File: config.mk
export PLATFORM = ihp-sg13g2
export DESIGN_NAME = licznik_sekwencer
export DESIGN_NICKNAME = d
export VERILOG_FILES = /design/src/rtl/licznik_sekwencer.sv
export SDC_FILE = /design/constraint.sdc
export NUM_CORES = 1
export LEC_CHECK = 0
export ABC_AREA = 1
export BUFFER_PORTS_ARGS = -buffer_cell sg13g2_buf_2
export CORE_MARGIN = 20
export CORE_UTILIZATION = 30
export CTS_CLUSTER_SIZE = 5
export DETAILED_ROUTE_END_ITERATION = 8
export PLACE_DENSITY_LB_ADDON = 0.1
export SYNTH_ARGS = -nofsm -noshare
export SYNTH_HDL_FRONTEND = slang
export SYNTH_SLANG_ARGS = --single-unit
File: constraint.sdc
create_clock -name clk -period 2.66 [get_ports clk]
set_input_delay 0.133 -clock clk [delete_from_list [all_inputs] [get_ports clk]]
set_output_delay 0.133 -clock clk [all_outputs]
set_load 0.05 [all_outputs]
File: src/rtl/licznik_sekwencer.sv
// Round-robin sequencer for the mod-12 up/down/halve counter. It grants one of two requesters,
// drives the counter's mode input for the requested number of cycles and keeps a shadow of its value.
module licznik_sekwencer #(
  parameter int MODULO = 12,
  parameter int BITY   = 4,
  parameter int CNT_W  = 8
) (
  input  logic             clk,
  input  logic             reset,
  input  logic             req_a,
  input  logic [1:0]       tryb_a,
  input  logic [CNT_W-1:0] ile_a,
  input  logic             req_b,
  input  logic [1:0]       tryb_b,
  input  logic [CNT_W-1:0] ile_b,
  output logic             ack_a,
  output logic             ack_b,
  output logic             done_a,
  output logic             done_b,
  output logic [1:0]       tryb_out,
  output logic             zajety,
  output logic [BITY-1:0]  cien,
  output logic             wyjscie_cien
);

  localparam logic [BITY-1:0]  CIEN_MAX  = BITY'(MODULO - 1);
  localparam logic [BITY-1:0]  CIEN_PROG = BITY'(5);
  localparam logic [CNT_W-1:0] REM_LAST  = CNT_W'(1);

  localparam logic [1:0] TRYB_STOP = 2'b00;
  localparam logic [1:0] TRYB_UP   = 2'b01;
  localparam logic [1:0] TRYB_DOWN = 2'b10;
  localparam logic [1:0] TRYB_HALF = 2'b11;

  typedef enum logic [1:0] {
    IDLE = 2'd0,
    RUN  = 2'd1,
    DONE = 2'd2
  } state_t;

  state_t           state, state_next;
  logic             owner_b, owner_b_next;
  logic             last_b, last_b_next;
  logic [1:0]       mode, mode_next;
  logic [CNT_W-1:0] rem, rem_next;

  logic             ack_a_next, ack_b_next;
  logic             done_a_next, done_b_next;
  logic [1:0]       tryb_next;
  logic             zajety_next;
  logic [BITY-1:0]  cien_next;
  logic             wyjscie_next;

  logic             any_req;
  logic             grant_b;
  logic [1:0]       tryb_sel;
  logic [CNT_W-1:0] ile_sel;

  // One step of the counter being mirrored; must match the real counter exactly.
  function automatic logic [BITY-1:0] krok(input logic [1:0] t, input logic [BITY-1:0] c);
    logic [BITY-1:0] n;
    case (t)
      TRYB_UP:   n = (c == CIEN_MAX) ? '0 : c + BITY'(1);
      TRYB_DOWN: n = (c == '0) ? CIEN_MAX : c - BITY'(1);
      TRYB_HALF: n = c >> 1;
      default:   n = c;
    endcase
    return n;
  endfunction

  // On a tie the requester that was not served last wins.
  always_comb begin
    any_req  = req_a | req_b;
    grant_b  = req_b & (~req_a | ~last_b);
    tryb_sel = grant_b ? tryb_b : tryb_a;
    ile_sel  = grant_b ? ile_b : ile_a;
  end

  // NOTE: every signal written here gets a default first, so no path leaves it unassigned and no latch is inferred.
  always_comb begin
    state_next   = state;
    owner_b_next = owner_b;
    last_b_next  = last_b;
    mode_next    = mode;
    rem_next     = rem;
    ack_a_next   = 1'b0;
    ack_b_next   = 1'b0;
    done_a_next  = 1'b0;
    done_b_next  = 1'b0;
    tryb_next    = TRYB_STOP;

    unique case (state)
      IDLE: begin
        if (any_req) begin
          owner_b_next = grant_b;
          mode_next    = tryb_sel;
          ack_a_next   = ~grant_b;
          ack_b_next   = grant_b;
          if (ile_sel != '0) begin
            state_next = RUN;
            rem_next   = ile_sel;
            tryb_next  = tryb_sel;
          end else begin
            // A zero-length run reports completion together with the acknowledge.
            state_next  = DONE;
            rem_next    = '0;
            done_a_next = ~grant_b;
            done_b_next = grant_b;
          end
        end
      end

      RUN: begin
        rem_next = rem - REM_LAST;
        if (rem == REM_LAST) begin
          state_next  = DONE;
          done_a_next = ~owner_b;
          done_b_next = owner_b;
        end else begin
          tryb_next = mode;
        end
      end

      DONE: begin
        last_b_next = owner_b;
        state_next  = IDLE;
      end

      default: begin
        state_next = IDLE;
      end
    endcase

    zajety_next = (state_next != IDLE);
  end

  // The shadow follows the mode currently presented to the counter, so it moves in lockstep with it.
  always_comb begin
    cien_next    = krok(tryb_out, cien);
    wyjscie_next = (cien_next >= CIEN_PROG);
  end

  // NOTE: sequential state uses non-blocking assignments so every register samples pre-edge values.
  always_ff @(posedge clk) begin
    if (reset) begin
      state        <= IDLE;
      owner_b      <= 1'b0;
      last_b       <= 1'b1;
      mode         <= TRYB_STOP;
      rem          <= '0;
      ack_a        <= 1'b0;
      ack_b        <= 1'b0;
      done_a       <= 1'b0;
      done_b       <= 1'b0;
      tryb_out     <= TRYB_STOP;
      zajety       <= 1'b0;
      cien         <= '0;
      wyjscie_cien <= 1'b0;
    end else begin
      state        <= state_next;
      owner_b      <= owner_b_next;
      last_b       <= last_b_next;
      mode         <= mode_next;
      rem          <= rem_next;
      ack_a        <= ack_a_next;
      ack_b        <= ack_b_next;
      done_a       <= done_a_next;
      done_b       <= done_b_next;
      tryb_out     <= tryb_next;
      zajety       <= zajety_next;
      cien         <= cien_next;
      wyjscie_cien <= wyjscie_next;
    end
  end

  a_ack_onehot: assert property (@(posedge clk) disable iff (reset) !(ack_a && ack_b));
  a_done_onehot: assert property (@(posedge clk) disable iff (reset) !(done_a && done_b));
  a_cien_range: assert property (@(posedge clk) disable iff (reset) cien <= CIEN_MAX);

endmodule
==> summary.txt, run 1 <==
Yosys
  • Commonest cells post-synth: 32 x nand2_1, 29 x inv_1, 26 x dfrbpq_1
  • Most common cell in the netlist: nand2_1
  • Synth Flop Type: dfrbpq_1
  • Synth Warn #: 1
  • Syn Inst Count: between 200 and 250
  • Synth area leader: dfrbpq_1
  • Netlist Area Pre-Place: roughly 2900 µm²
  • Synth area leaders: dfrbpq_1 44%, nand2_1 8.0%, a21oi_1 6.9%
  • Area fraction of the dominant cell type after synthesis: between 40% and 50%
  • Post-synthesis cell type count: 24
  • Avg Cell Area, Syn: 13.6 µm²
  • Post-synthesis sequential area ratio: between 40% and 50%
  • Yosys reg bits: 26

Timing
  • Slew @ Worst Pin: 0.271 ns
  • Headroom to the max-slew limit: about nine tenths
  • Final worst setup slack: approximately 1.1 ns
  • Unrepaired setup endpoints after global routing: false
  • Fmax: approximately 0.66 GHz
  • Clock skew: approximately 0.0084 ns
  • Setup TNS: 0 ns
  • Setup violators final: 0
  • Tmin final: between 1.5 and 2 ns
  • Tcrit/Tclk final: between 50 and 60%
  • Fin. max-slew vios: 0
  • Worst hold slack: roughly 0.10 ns
  • Max-fanout violation count: 0
  • Hold Vio Cnt, Final: 0

Finish
  • Post-layout util: between 30% and 40%
  • Cell Count, Final, Fillers Out: about 280
  • Nets@finish: between 300 and 400
  • Fill cells: 628
  • Number of inserted diodes: 0
  • Area delta synth->final: 20.0%
  • Share of post-route cells with drive strength above 1: about a fifth
  • Fin area: between 3000 and 4000 µm²

Power and ir drop
  • Lkg Pwr: roughly 370 nW
  • Power per Cell Area: around 280 nW/µm²
  • VDD IR max: ~1300 µV
  • Power, Total: a little under 1 mW

Route
  • Vias: between 1000 and 1500
  • Metal4 WL post-DR: approximately 77 µm
  • Via density per instance: around 5.2
  • Post-route ant nets: 0
  • WL Metal3: 2460 µm
  • Final wirelength: 5610 µm
  • DRT Metal2 WL: 3070 µm
  • DRC violations left: 0
  • DRT Pass-1 Iters: 4
  • Wire per inst: between 15 and 20 µm
  • First DRT Iteration DRCs: 84
  • DR top layer: Metal4

Critical path
  • CP Data Required Time: 2.73 ns
  • Worst r2r path cells: 14
  • Crit path launch type: register
  • Critical path class: register to register
  • Reg2reg end: rem[4]$_SDFFE_PP0P_
  • Register-to-register setup slack: around 1.1 ns
  • CP endpoint kind: register
  • CP max FO: 8
  • Reg2reg start: last_b$_SDFFE_PP1P_
  • Critical path destination: rem[4]$_SDFFE_PP0P_
  • Critical path arrival: between 1.5 and 2 ns
  • Critical path launch point: last_b$_SDFFE_PP1P_

Floorplanning
  • Chip width: approximately 140 µm
  • # Taps: 0
  • Area of the die: 19100 µm²
  • Die Y: between 100 and 150 µm
  • Starting density of the core: 31.2%
  • Area of the core: 9250 µm²
  • Io pins: 36
  • Cell Rows: 25

CTS
  • Post-CTS sizing: 0
  • Total CTS buffers: 5
  • Clock tree buffer depth: 2
  • Clk slew on worst S/H paths: about 0.05 ns
  • TritonCTS clock tree: done
  • Root Driver: buf_4
  • CTS Hold Bufs: 0
  • Skew-Pair Late Insertion Delay: 0.20 ns
  • H-tree Lvls: 2
  • CTS sink count: 26
  • Setup bufs post-CTS: 0

Outcome
  • Outcome: finished, final reports clean

Placement
  • Pre-CTS WS: approximately 1.1 ns
  • Port bufs: 35
  • Placed cell count: 274
  • Placement Cell Area: between 3000 and 4000 µm²
  • HPWL after DPL: ~4600 µm
  • Routability congestion estimate: approximately 0.5

Run
  • Maxcap violations: 0

Global routing
  • First-pass GRT wire length: roughly 9000 µm
  • Tot GR Track Use: 4.22%
  • Initial antenna violation count: 0
  • Vias in the first global route: between 1500 and 2000
  • GRT Residual Overflow: 0
  • Pin count of the biggest net entering global routing: 9

Hold path
  • Hold Path Class: input port to register
## critical path, cell delays in order (launching register included)
cell	delay [ns]
dfrbpq_1	0.20
nand2_2	0.06
nand2_2	0.08
buf_1	0.19
nand2b_1	0.09
nand2_1	0.05
nand2_1	0.07
nor2_2	0.09
nand2_2	0.07
nand2_2	0.06
nand2_2	0.05
nor2_2	0.11
buf_1	0.15
nand2_1	0.07
a21oi_1	0.06
## logic make-up (layout without fill, tap and decap cells)
group                     count (synthesis)  in the layout  share of synthesized area, %
and+or+nand+nor                          99             99                          30.3
AOI/OAI and AO/OA                        47             47                          15.7
buffers and inverters                    35             79                          7.60
DFF                                      26             26                          44.1
xor gates and xnor gates                  4              4                          2.01
other                                     1             26                         0.251
## metal layers
layer	global-route usage [%]	vias up
Metal3	6.80	21
Metal1	-	828
Metal2	10.5	619
Metal5	0	-
Metal4	0	0
## sequential cells by signal, summed over array words and instances, names as in the netlist, 2 cells and up
register / cells
cien: 4
mode: 2
rem: 8
state: 2
tryb_out: 2
## cell usage in the layout (no fill, tap or decap), types with 9 or more instances in the layout
cell type	instances
a22oi_1	10
dfrbpq_1	26
a21oi_1	22
tiehi	26
nor2_1	17
nand2_2	10
o21ai_1	13
buf_2	35
nand2b_1	9
inv_1	31
nand3_1	9
nand2_1	32
## power by group
| group | switching (mW) | total [mW] | internal (mW) |
|---|---|---|---|
| combinational | 0.128 | 0.201 | 0.0738 |
| sequential | 0.0238 | 0.601 | 0.577 |
| clock | 0.0866 | 0.159 | 0.0719 |
| total | 0.238 | 0.961 | 0.723 |
## area by class of cell
class	count	area [µm²]	share of cell area, %
multi-input combinational	150	1390	40.1
sequential	26	1270	36.7
timing repair buffer	43	376	10.8
tie	26	189	5.44
inverter	29	158	4.55
clock buffer	5	72.6	2.09
clock inverter	2	10.9	0.314
## worst min path at each step
stage / cells past startpoint / start / endpoint
final: 2 / reset / cien[2]$_SDFF_PP0_
after global routing: 2 / reset / cien[2]$_SDFF_PP0_
after CTS: 2 / reset / cien[2]$_SDFF_PP0_
after detailed placement: 2 / mode[1]$_SDFFE_PP0P_ / tryb_out[1]$_SDFF_PP0_
after global placement: 2 / mode[1]$_SDFFE_PP0P_ / tryb_out[1]$_SDFF_PP0_
after floorplan: 2 / mode[0]$_SDFFE_PP0P_ / tryb_out[0]$_SDFF_PP0_
(Power assumes the default switching activity.)
==> run 2: changes to the inputs <==
==> constraint.sdc (replaced) <==
create_clock -name clk -period 1.36 [get_ports clk]
set_input_delay 0.068 -clock clk [delete_from_list [all_inputs] [get_ports clk]]
set_output_delay 0.068 -clock clk [all_outputs]
set_load 0.05 [all_outputs]
==> run 2 against run 1 <==
Fmax is 19% higher. First-iteration DRC count is 50% lower. Count of clock-buffer cells in the layout stayed put. Sequential power is 96% higher. Clock skew hardly changed. Global-route usage is 0.11 points higher. Largest cell class unchanged. Largest power group unchanged.
==> summary.txt, run 2 (synthesis gave the netlist of run 1 again) <==
Floorplanning
  • Io pins: 36 (unchanged)
  • Die Y: 138 µm (unchanged)
  • # Taps: 0 (unchanged)
  • Area of the die: 19100 µm² (unchanged)
  • Cell Rows: 25 (unchanged)
  • Area of the core: 9250 µm² (unchanged)
  • Chip width: 138 µm (unchanged)
  • Starting density of the core: 31.2% (unchanged)

Hold path
  • Hold Startpoint: reset
  • Hold Path Class: input port to register
  • WHS Endpoint: cien[2]$_SDFF_PP0_
  • Hold Path Depth: 2 (unchanged)

Power and ir drop
  • Sw Ratio: 24.8% (+0.059 points)
  • Power, Total: 1.92 mW (+100%)
  • Lkg Pwr: 359 nW (-2.6%)
  • Switching power total: 0.476 mW (+100%)
  • Power per Cell Area: 524 nW/µm² (+89%)
  • Flop pwr share: 61.3% (-1.2 points)
  • Logic pwr share: 22.8% (+1.9 points)
  • VDD IR max: 6860 µV (+440%)
  • Clock share of power: 15.9% (-0.6 points)
  • Internal: 1.44 mW (+99%)

Timing
  • Slew @ Worst Pin: 0.176 ns (-0.0956 ns)
  • Hold Vio Cnt, Final: 0 (unchanged)
  • Headroom to the max-slew limit: 93.0% (+3.8 points)
  • Tmin final: 1.28 ns (-0.239 ns)
  • Clock skew: 0.00795 ns (-0.000437 ns)
  • Worst hold slack: 0.0404 ns (-0.0603 ns)
  • Setup violators final: 0 (unchanged)
  • Final worst setup slack: 0.0819 ns (-1.06 ns)
  • Max-fanout violation count: 0 (unchanged)
  • Fin. max-slew vios: 0 (unchanged)
  • Unrepaired setup endpoints after global routing: true
  • Fmax: 0.782 GHz (+19%)
  • Tcrit/Tclk final: 94.0% (+37 points)

CTS
  • CTS sink count: 26 (unchanged)
  • TritonCTS clock tree: done
  • Total CTS buffers: 5 (unchanged)
  • H-tree Lvls: 2 (unchanged)
  • Skew-Pair Late Insertion Delay: 0.20 ns (about the same)
  • CTS Hold Bufs: 0 (unchanged)
  • Clk slew on worst S/H paths: 0.05 ns (about the same)
  • Root Driver: buf_4
  • Clock tree buffer depth: 2 (unchanged)

Outcome
  • Outcome: finished, final reports clean

Critical path
  • Reg2reg start: last_b$_SDFFE_PP1P_
  • CP endpoint kind: register
  • CP Data Required Time: 1.43 ns (-1.30 ns)
  • Critical path class: register to register
  • Register-to-register setup slack: 0.08 ns (-1.06 ns)
  • Reg2reg end: rem[0]$_SDFFE_PP0P_
  • Critical path arrival: 1.34 ns (-0.25 ns)
  • CP max FO: 8 (unchanged)
  • Crit path launch type: register
  • Worst r2r path cells: 14 (unchanged)

Route
  • DRC violations left: 0 (unchanged)
  • Post-route ant nets: 0 (unchanged)
  • First DRT Iteration DRCs: 42 (-50%)
  • Final wirelength: 5720 µm (+2.0%)
  • Wire per inst: 19.5 µm (-2.5%)
  • Via density per instance: 5.07 (-3.0%)
  • Vias: 1490 (+1.5%)
  • DRT Pass-1 Iters: 4 (unchanged)

Finish
  • Flip-flop count of the largest register after layout: 8 (unchanged)
  • Area delta synth->final: 26.6%
  • Share of post-route cells with drive strength above 1: 24.1% (+4.2 points)
  • Number of inserted diodes: 0 (unchanged)
  • Top flop regs: rem (8), cien (4)
  • Post-layout util: 39.5% (+2.0 points)
  • Commonest non-fill, non-tap cell in the layout: buf_2
  • Commonest non-fill, non-tap cells in the layout: 36 x buf_2, 31 x inv_1, 26 x tiehi
  • Largest register by flop count: rem
  • Cell Count, Final, Fillers Out: 294 (+4.6%)
  • Nets@finish: 318 (+4.3%)

Placement
  • Routability congestion estimate: 0.489 (-2.1%)
  • HPWL after DPL: 4700 µm (+1.4%)
  • Placed cell count: 280 (+2.2%)
  • Port bufs: 35 (unchanged)
  • Pre-CTS WS: 0.0723 ns (-1.04 ns)

Global routing
  • GRT Residual Overflow: 0 (unchanged)
  • First-pass GRT wire length: 9450 µm (+1.9%)
  • Tot GR Track Use: 4.33% (+0.11 points)
  • Metal3 Use GR: 6.95% (+0.15 points)
  • Metal2 Use GR: 10.8% (+0.32 points)
  • Pin count of the biggest net entering global routing: 9 (unchanged)
  • Metal4 Use GR: 0% (unchanged)
  • Vias in the first global route: 1619 (+4.9%)
  • GRT Max-Usage Layer: Metal2
  • Initial antenna violation count: 0 (unchanged)

Run
  • Maxcap violations: 0 (unchanged)
-- run 2: cell types whose count changed in the layout (fill, tap and decap cells not counted) --
cell / change
buf_2: +1
a21oi_1: -3
nand2_2: +7
nand2_1: -7
buf_1: +9
dfrbpq_2: +1
dfrbpq_1: -1
a21oi_2: +3
buf_8: +3
-- run 2: power by group through the flow --
stage               Clock [mW]  Combinational, mW  Sequential (mW)
floorplan                    0              0.239             1.23
global placement             0              0.421             1.19
detailed placement           0              0.421             1.19
CTS                      0.323              0.423             1.17
global route             0.350              0.491             1.18
finish                   0.305              0.437             1.18
-- run 2: worst max path at each step --
stage / startpoint / slack (ns) / endpoint
floorplan: last_b$_SDFFE_PP1P_ / 0.20 / rem[3]$_SDFFE_PP0P_
global placement: last_b$_SDFFE_PP1P_ / 0.12 / rem[5]$_SDFFE_PP0P_
detailed placement: last_b$_SDFFE_PP1P_ / 0.07 / rem[6]$_SDFFE_PP0P_
CTS: last_b$_SDFFE_PP1P_ / 0.04 / rem[6]$_SDFFE_PP0P_
global route: last_b$_SDFFE_PP1P_ / -0.02 / rem[5]$_SDFFE_PP0P_
finish: last_b$_SDFFE_PP1P_ / 0.08 / rem[0]$_SDFFE_PP0P_
-- run 2: timing repair --
action / CTS / global route
setup buffers: 0 / 7
setup endpoints to repair: 0 / 6
gates resized for setup: 0 / 11
-- run 2: per-layer routing --
| layer | wire, µm | vias to the layer above |
|---|---|---|
| Metal5 | 0 | - |
| Metal4 | 33 | 0 |
| Metal1 | - | 853 |
| Metal2 | 3210 | 625 |
| Metal3 | 2480 | 12 |
-- run 2: metrics by stage --
step / TNS, ns / instance area, µm²
2_1_floorplan: 0 / 3070
3_3_place_gp: 0 / 3480
3_5_place_dp: 0 / 3480
4_1_cts: 0 / 3560
5_1_grt: -0.0902 / 3660
6_report: 0 / 3660
-- run 2: area by class of cell --
| type | count | area, µm² |
|---|---|---|
| clock buffers | 5 | 72.6 |
| clock inverters | 2 | 10.9 |
| fillers | 626 | 5600 |
| inverters | 29 | 158 |
| multi-input cells | 150 | 1430 |
| flip-flops and latches | 26 | 1280 |
| tie cells | 26 | 189 |
| repair buffers | 56 | 521 |
-- run 2: worst max-delay path: stages (launching register included) --
cell,delay [ns]
dfrbpq_2,0.20
nand2_2,0.07
nand2_2,0.05
buf_8,0.08
nand2b_1,0.07
nand2_2,0.04
nand2_2,0.05
nor2_2,0.08
nand2_2,0.07
nand2_2,0.05
nand2_2,0.05
nor2_2,0.11
buf_1,0.09
nand2_1,0.05
a21oi_1,0.09
==> run 3: changes to the inputs <==
==> constraint.sdc (replaced) <==
create_clock -name clk -period 1.05 [get_ports clk]
set_input_delay 0.0525 -clock clk [delete_from_list [all_inputs] [get_ports clk]]
set_output_delay 0.0525 -clock clk [all_outputs]
set_load 0.05 [all_outputs]
==> run 3 against run 2 <==
The flow now finishes with violations (setup timing). Non-clock buffer count increased by 33. Sequential share of layout area down 2.8 points. Sequential power up 28%. Combinational power rose by 52%. Final cell count grew 11%. Hold slack worse by 0.015 ns. Count of clock-buffer cells in the layout stayed put. Sequential cell count stayed put. Critical path depth unchanged. Highest routed layer unchanged.
==> summary.txt, run 3 (synthesis gave the netlist of run 1 again) <==
Global routing
  • First-pass GRT wire length: 9910 µm (+4.9%)
  • Pin count of the biggest net entering global routing: 9 (unchanged)
  • Initial antenna violation count: 0 (unchanged)
  • Tot GR Track Use: 4.48% (+0.16 points)
  • Vias in the first global route: 1700 (+5.0%)
  • GRT Residual Overflow: 0 (unchanged)

Timing
  • Hold Vio Cnt, Final: 0 (unchanged)
  • Slew @ Worst Pin: 0.218 ns (+0.0427 ns)
  • Worst hold slack: 0.0250 ns (-0.0154 ns)
  • Setup violators final: 13 (+13)
  • Final worst setup slack: -0.141 ns (-0.223 ns)
  • Tmin final: 1.19 ns (-0.0868 ns)
  • Max-fanout violation count: 0 (unchanged)
  • Clock skew: 0.00351 ns (-0.00444 ns)
  • Fin. max-slew vios: 0 (unchanged)
  • Tcrit/Tclk final: 113% (+19 points)
  • Unrepaired setup endpoints after global routing: true
  • Headroom to the max-slew limit: 91.3% (-1.7 points)
  • Fmax: 0.839 GHz (+7.3%)

Critical path
  • Critical-path top delay cell: dfrbpq_2
  • Most common cell on crit path: nand2_2
  • Slowest Stage Delay on Critical Path: 0.20 ns (about the same)
  • CP endpoint kind: register
  • Crit path launch type: register
  • CP delay by family, top: simple AND/OR/NAND/NOR gates
  • CP Cell Sequence: nand2_2 -> nand2_2 -> buf_8 -> nand2b_1 -> nand2_2 -> nand2_2 -> nor2_2 -> nand2_2 -> nand2_2 -> nand2_2 -> nor2_2 -> buf_8 -> nand2_2 -> a21oi_2
  • Critical path arrival: 1.26 ns (-0.08 ns)
  • Bufs and invs on worst path: 2 (unchanged)
  • Critical path class: register to register
  • CP max FO: 8 (unchanged)
  • CP Data Required Time: 1.12 ns (-0.31 ns)

Power and ir drop
  • Power, Total: 2.56 mW (+34%)
  • Logic pwr share: 25.9% (+3.1 points)
  • Clock share of power: 15.0% (-0.9 points)
  • VDD IR max: 5400 µV (-21%)
  • Lkg Pwr: 336 nW (-6.4%)
  • Sw Ratio: 25.0% (+0.21 points)
  • Internal: 1.92 mW (+33%)
  • Switching power total: 0.641 mW (+35%)
  • Power per Cell Area: 643 nW/µm² (+23%)
  • Flop pwr share: 59.1% (-2.2 points)

Route
  • Wire per inst: 18.3 µm (-6.2%)
  • Post-route ant nets: 0 (unchanged)
  • Via density per instance: 4.86 (-4.1%)
  • First DRT Iteration DRCs: 41 (-2.4%)
  • Vias: 1589 (+6.6%)
  • DRC violations left: 0 (unchanged)
  • DRT Pass-1 Iters: 4 (unchanged)
  • Final wirelength: 5970 µm (+4.3%)

Outcome
  • Outcome: complete, but fails checks
  • Failing checks: setup timing

CTS
  • Clock tree buffer depth: 2 (unchanged)
  • TritonCTS clock tree: done
  • Total CTS buffers: 5 (unchanged)
  • H-tree Lvls: 2 (unchanged)
  • Root Driver: buf_4
  • Skew-Pair Late Insertion Delay: 0.19 ns (about the same)
  • CTS sink count: 26 (unchanged)
  • Clk slew on worst S/H paths: 0.05 ns (about the same)

Finish
  • Share of post-route cells with drive strength above 1: 27.2% (+3.1 points)
  • Commonest non-fill, non-tap cell in the layout: buf_1
  • Top flop regs: rem (8), cien (4)
  • Area delta synth->final: 37.8%
  • Largest register by flop count: rem
  • Fill cells: 646 (+3.2%)
  • Area occupied by multi-input gates: 1500 µm² (+4.6%)
  • Number of inserted diodes: 0 (unchanged)
  • Post-layout util: 43.0% (+3.5 points)
  • Nets@finish: 351 (+10%)
  • Register area: 1280 µm² (+0.14%)
  • Commonest non-fill, non-tap cells in the layout: 48 x buf_1, 37 x buf_2, 31 x inv_1
  • Flip-flop count of the largest register after layout: 8 (unchanged)

Floorplanning
  • Area of the core: 9250 µm² (unchanged)
  • Die Y: 138 µm (unchanged)
  • Area of the die: 19100 µm² (unchanged)
  • # Taps: 0 (unchanged)
  • Io pins: 36 (unchanged)
  • Starting density of the core: 31.2% (unchanged)
  • Cell Rows: 25 (unchanged)
  • Chip width: 138 µm (unchanged)

Placement
  • Routability congestion estimate: 0.499 (+2.0%)
  • Port bufs: 35 (unchanged)
  • HPWL after DPL: 4870 µm (+3.5%)

Hold path
  • Hold Path Class: input port to register

Run
  • Maxcap violations: 0 (unchanged)
-- run 3: cell count changes in the layout (fill, tap and decap cells not counted), moves of 4 or more --
cell,before,now
a21oi_2,3,7
nand2_1,25,15
buf_1,17,48
nand2_2,17,27
a21oi_1,19,15
-- run 3: per-stage QoR --
stage	TNS [ns]	cells	setup slack [ns]	cell area, µm²
floorplan	-0.906	237	-0.110	3080
global placement	-1.27	309	-0.142	3710
detailed placement	-1.43	309	-0.169	3710
CTS	-1.62	331	-0.171	3960
global route	-2.71	327	-0.247	3980
finish	-1.25	327	-0.141	3980
-- run 3: layout make-up --
cell class / count / share of cell area (%)
multi-input cells: 150 / 37.6
clock buffers: 5 / 1.82
flip-flops and latches: 26 / 32.1
tie cells: 26 / 4.74
repair buffers: 89 / 19.5
clock inverters: 2 / 0.273
inverters: 29 / 3.96
-- run 3: power by group through the flow --
stage                     sequential (mW)  clock [mW]  combinational, mW
after floorplan                      1.60           0              0.311
final                                1.51       0.384              0.663
after detailed placement             1.53           0              0.615
after global placement               1.53           0              0.611
after global routing                 1.52       0.440              0.739
after CTS                            1.51       0.406              0.658
-- run 3: repair_timing --
action                                  CTS  global route
pin swaps                                 9             6
hold buffers                              0             0
cloned                                    0             0
setup buffers                            23             1
resized for setup                        15            12
endpoints found under the setup margin   14            18
-- run 3: path summary, 6_finish.rpt --
path                            slack (ns)                endpoint  cells past startpoint            startpoint
worst max-delay path                 -0.14     rem[5]$_SDFFE_PP0P_                     14   last_b$_SDFFE_PP1P_
worst min-delay path                  0.03      cien[2]$_SDFF_PP0_                      2                 reset
worst max register to register       -0.14     rem[5]$_SDFFE_PP0P_                     14   last_b$_SDFFE_PP1P_
worst min register to register        0.32  tryb_out[0]$_SDFF_PP0_                      2  mode[0]$_SDFFE_PP0P_
-- run 3: metal layers --
| metal | GRT usage, % | wire length [µm] | vias to the layer above |
|---|---|---|---|
| Metal1 | - | - | 919 |
| Metal2 | 11.8 | 3440 | 655 |
| Metal3 | 6.80 | 2470 | 15 |
| Metal4 | 0 | 65 | 0 |
| Metal5 | 0 | 0 | - |
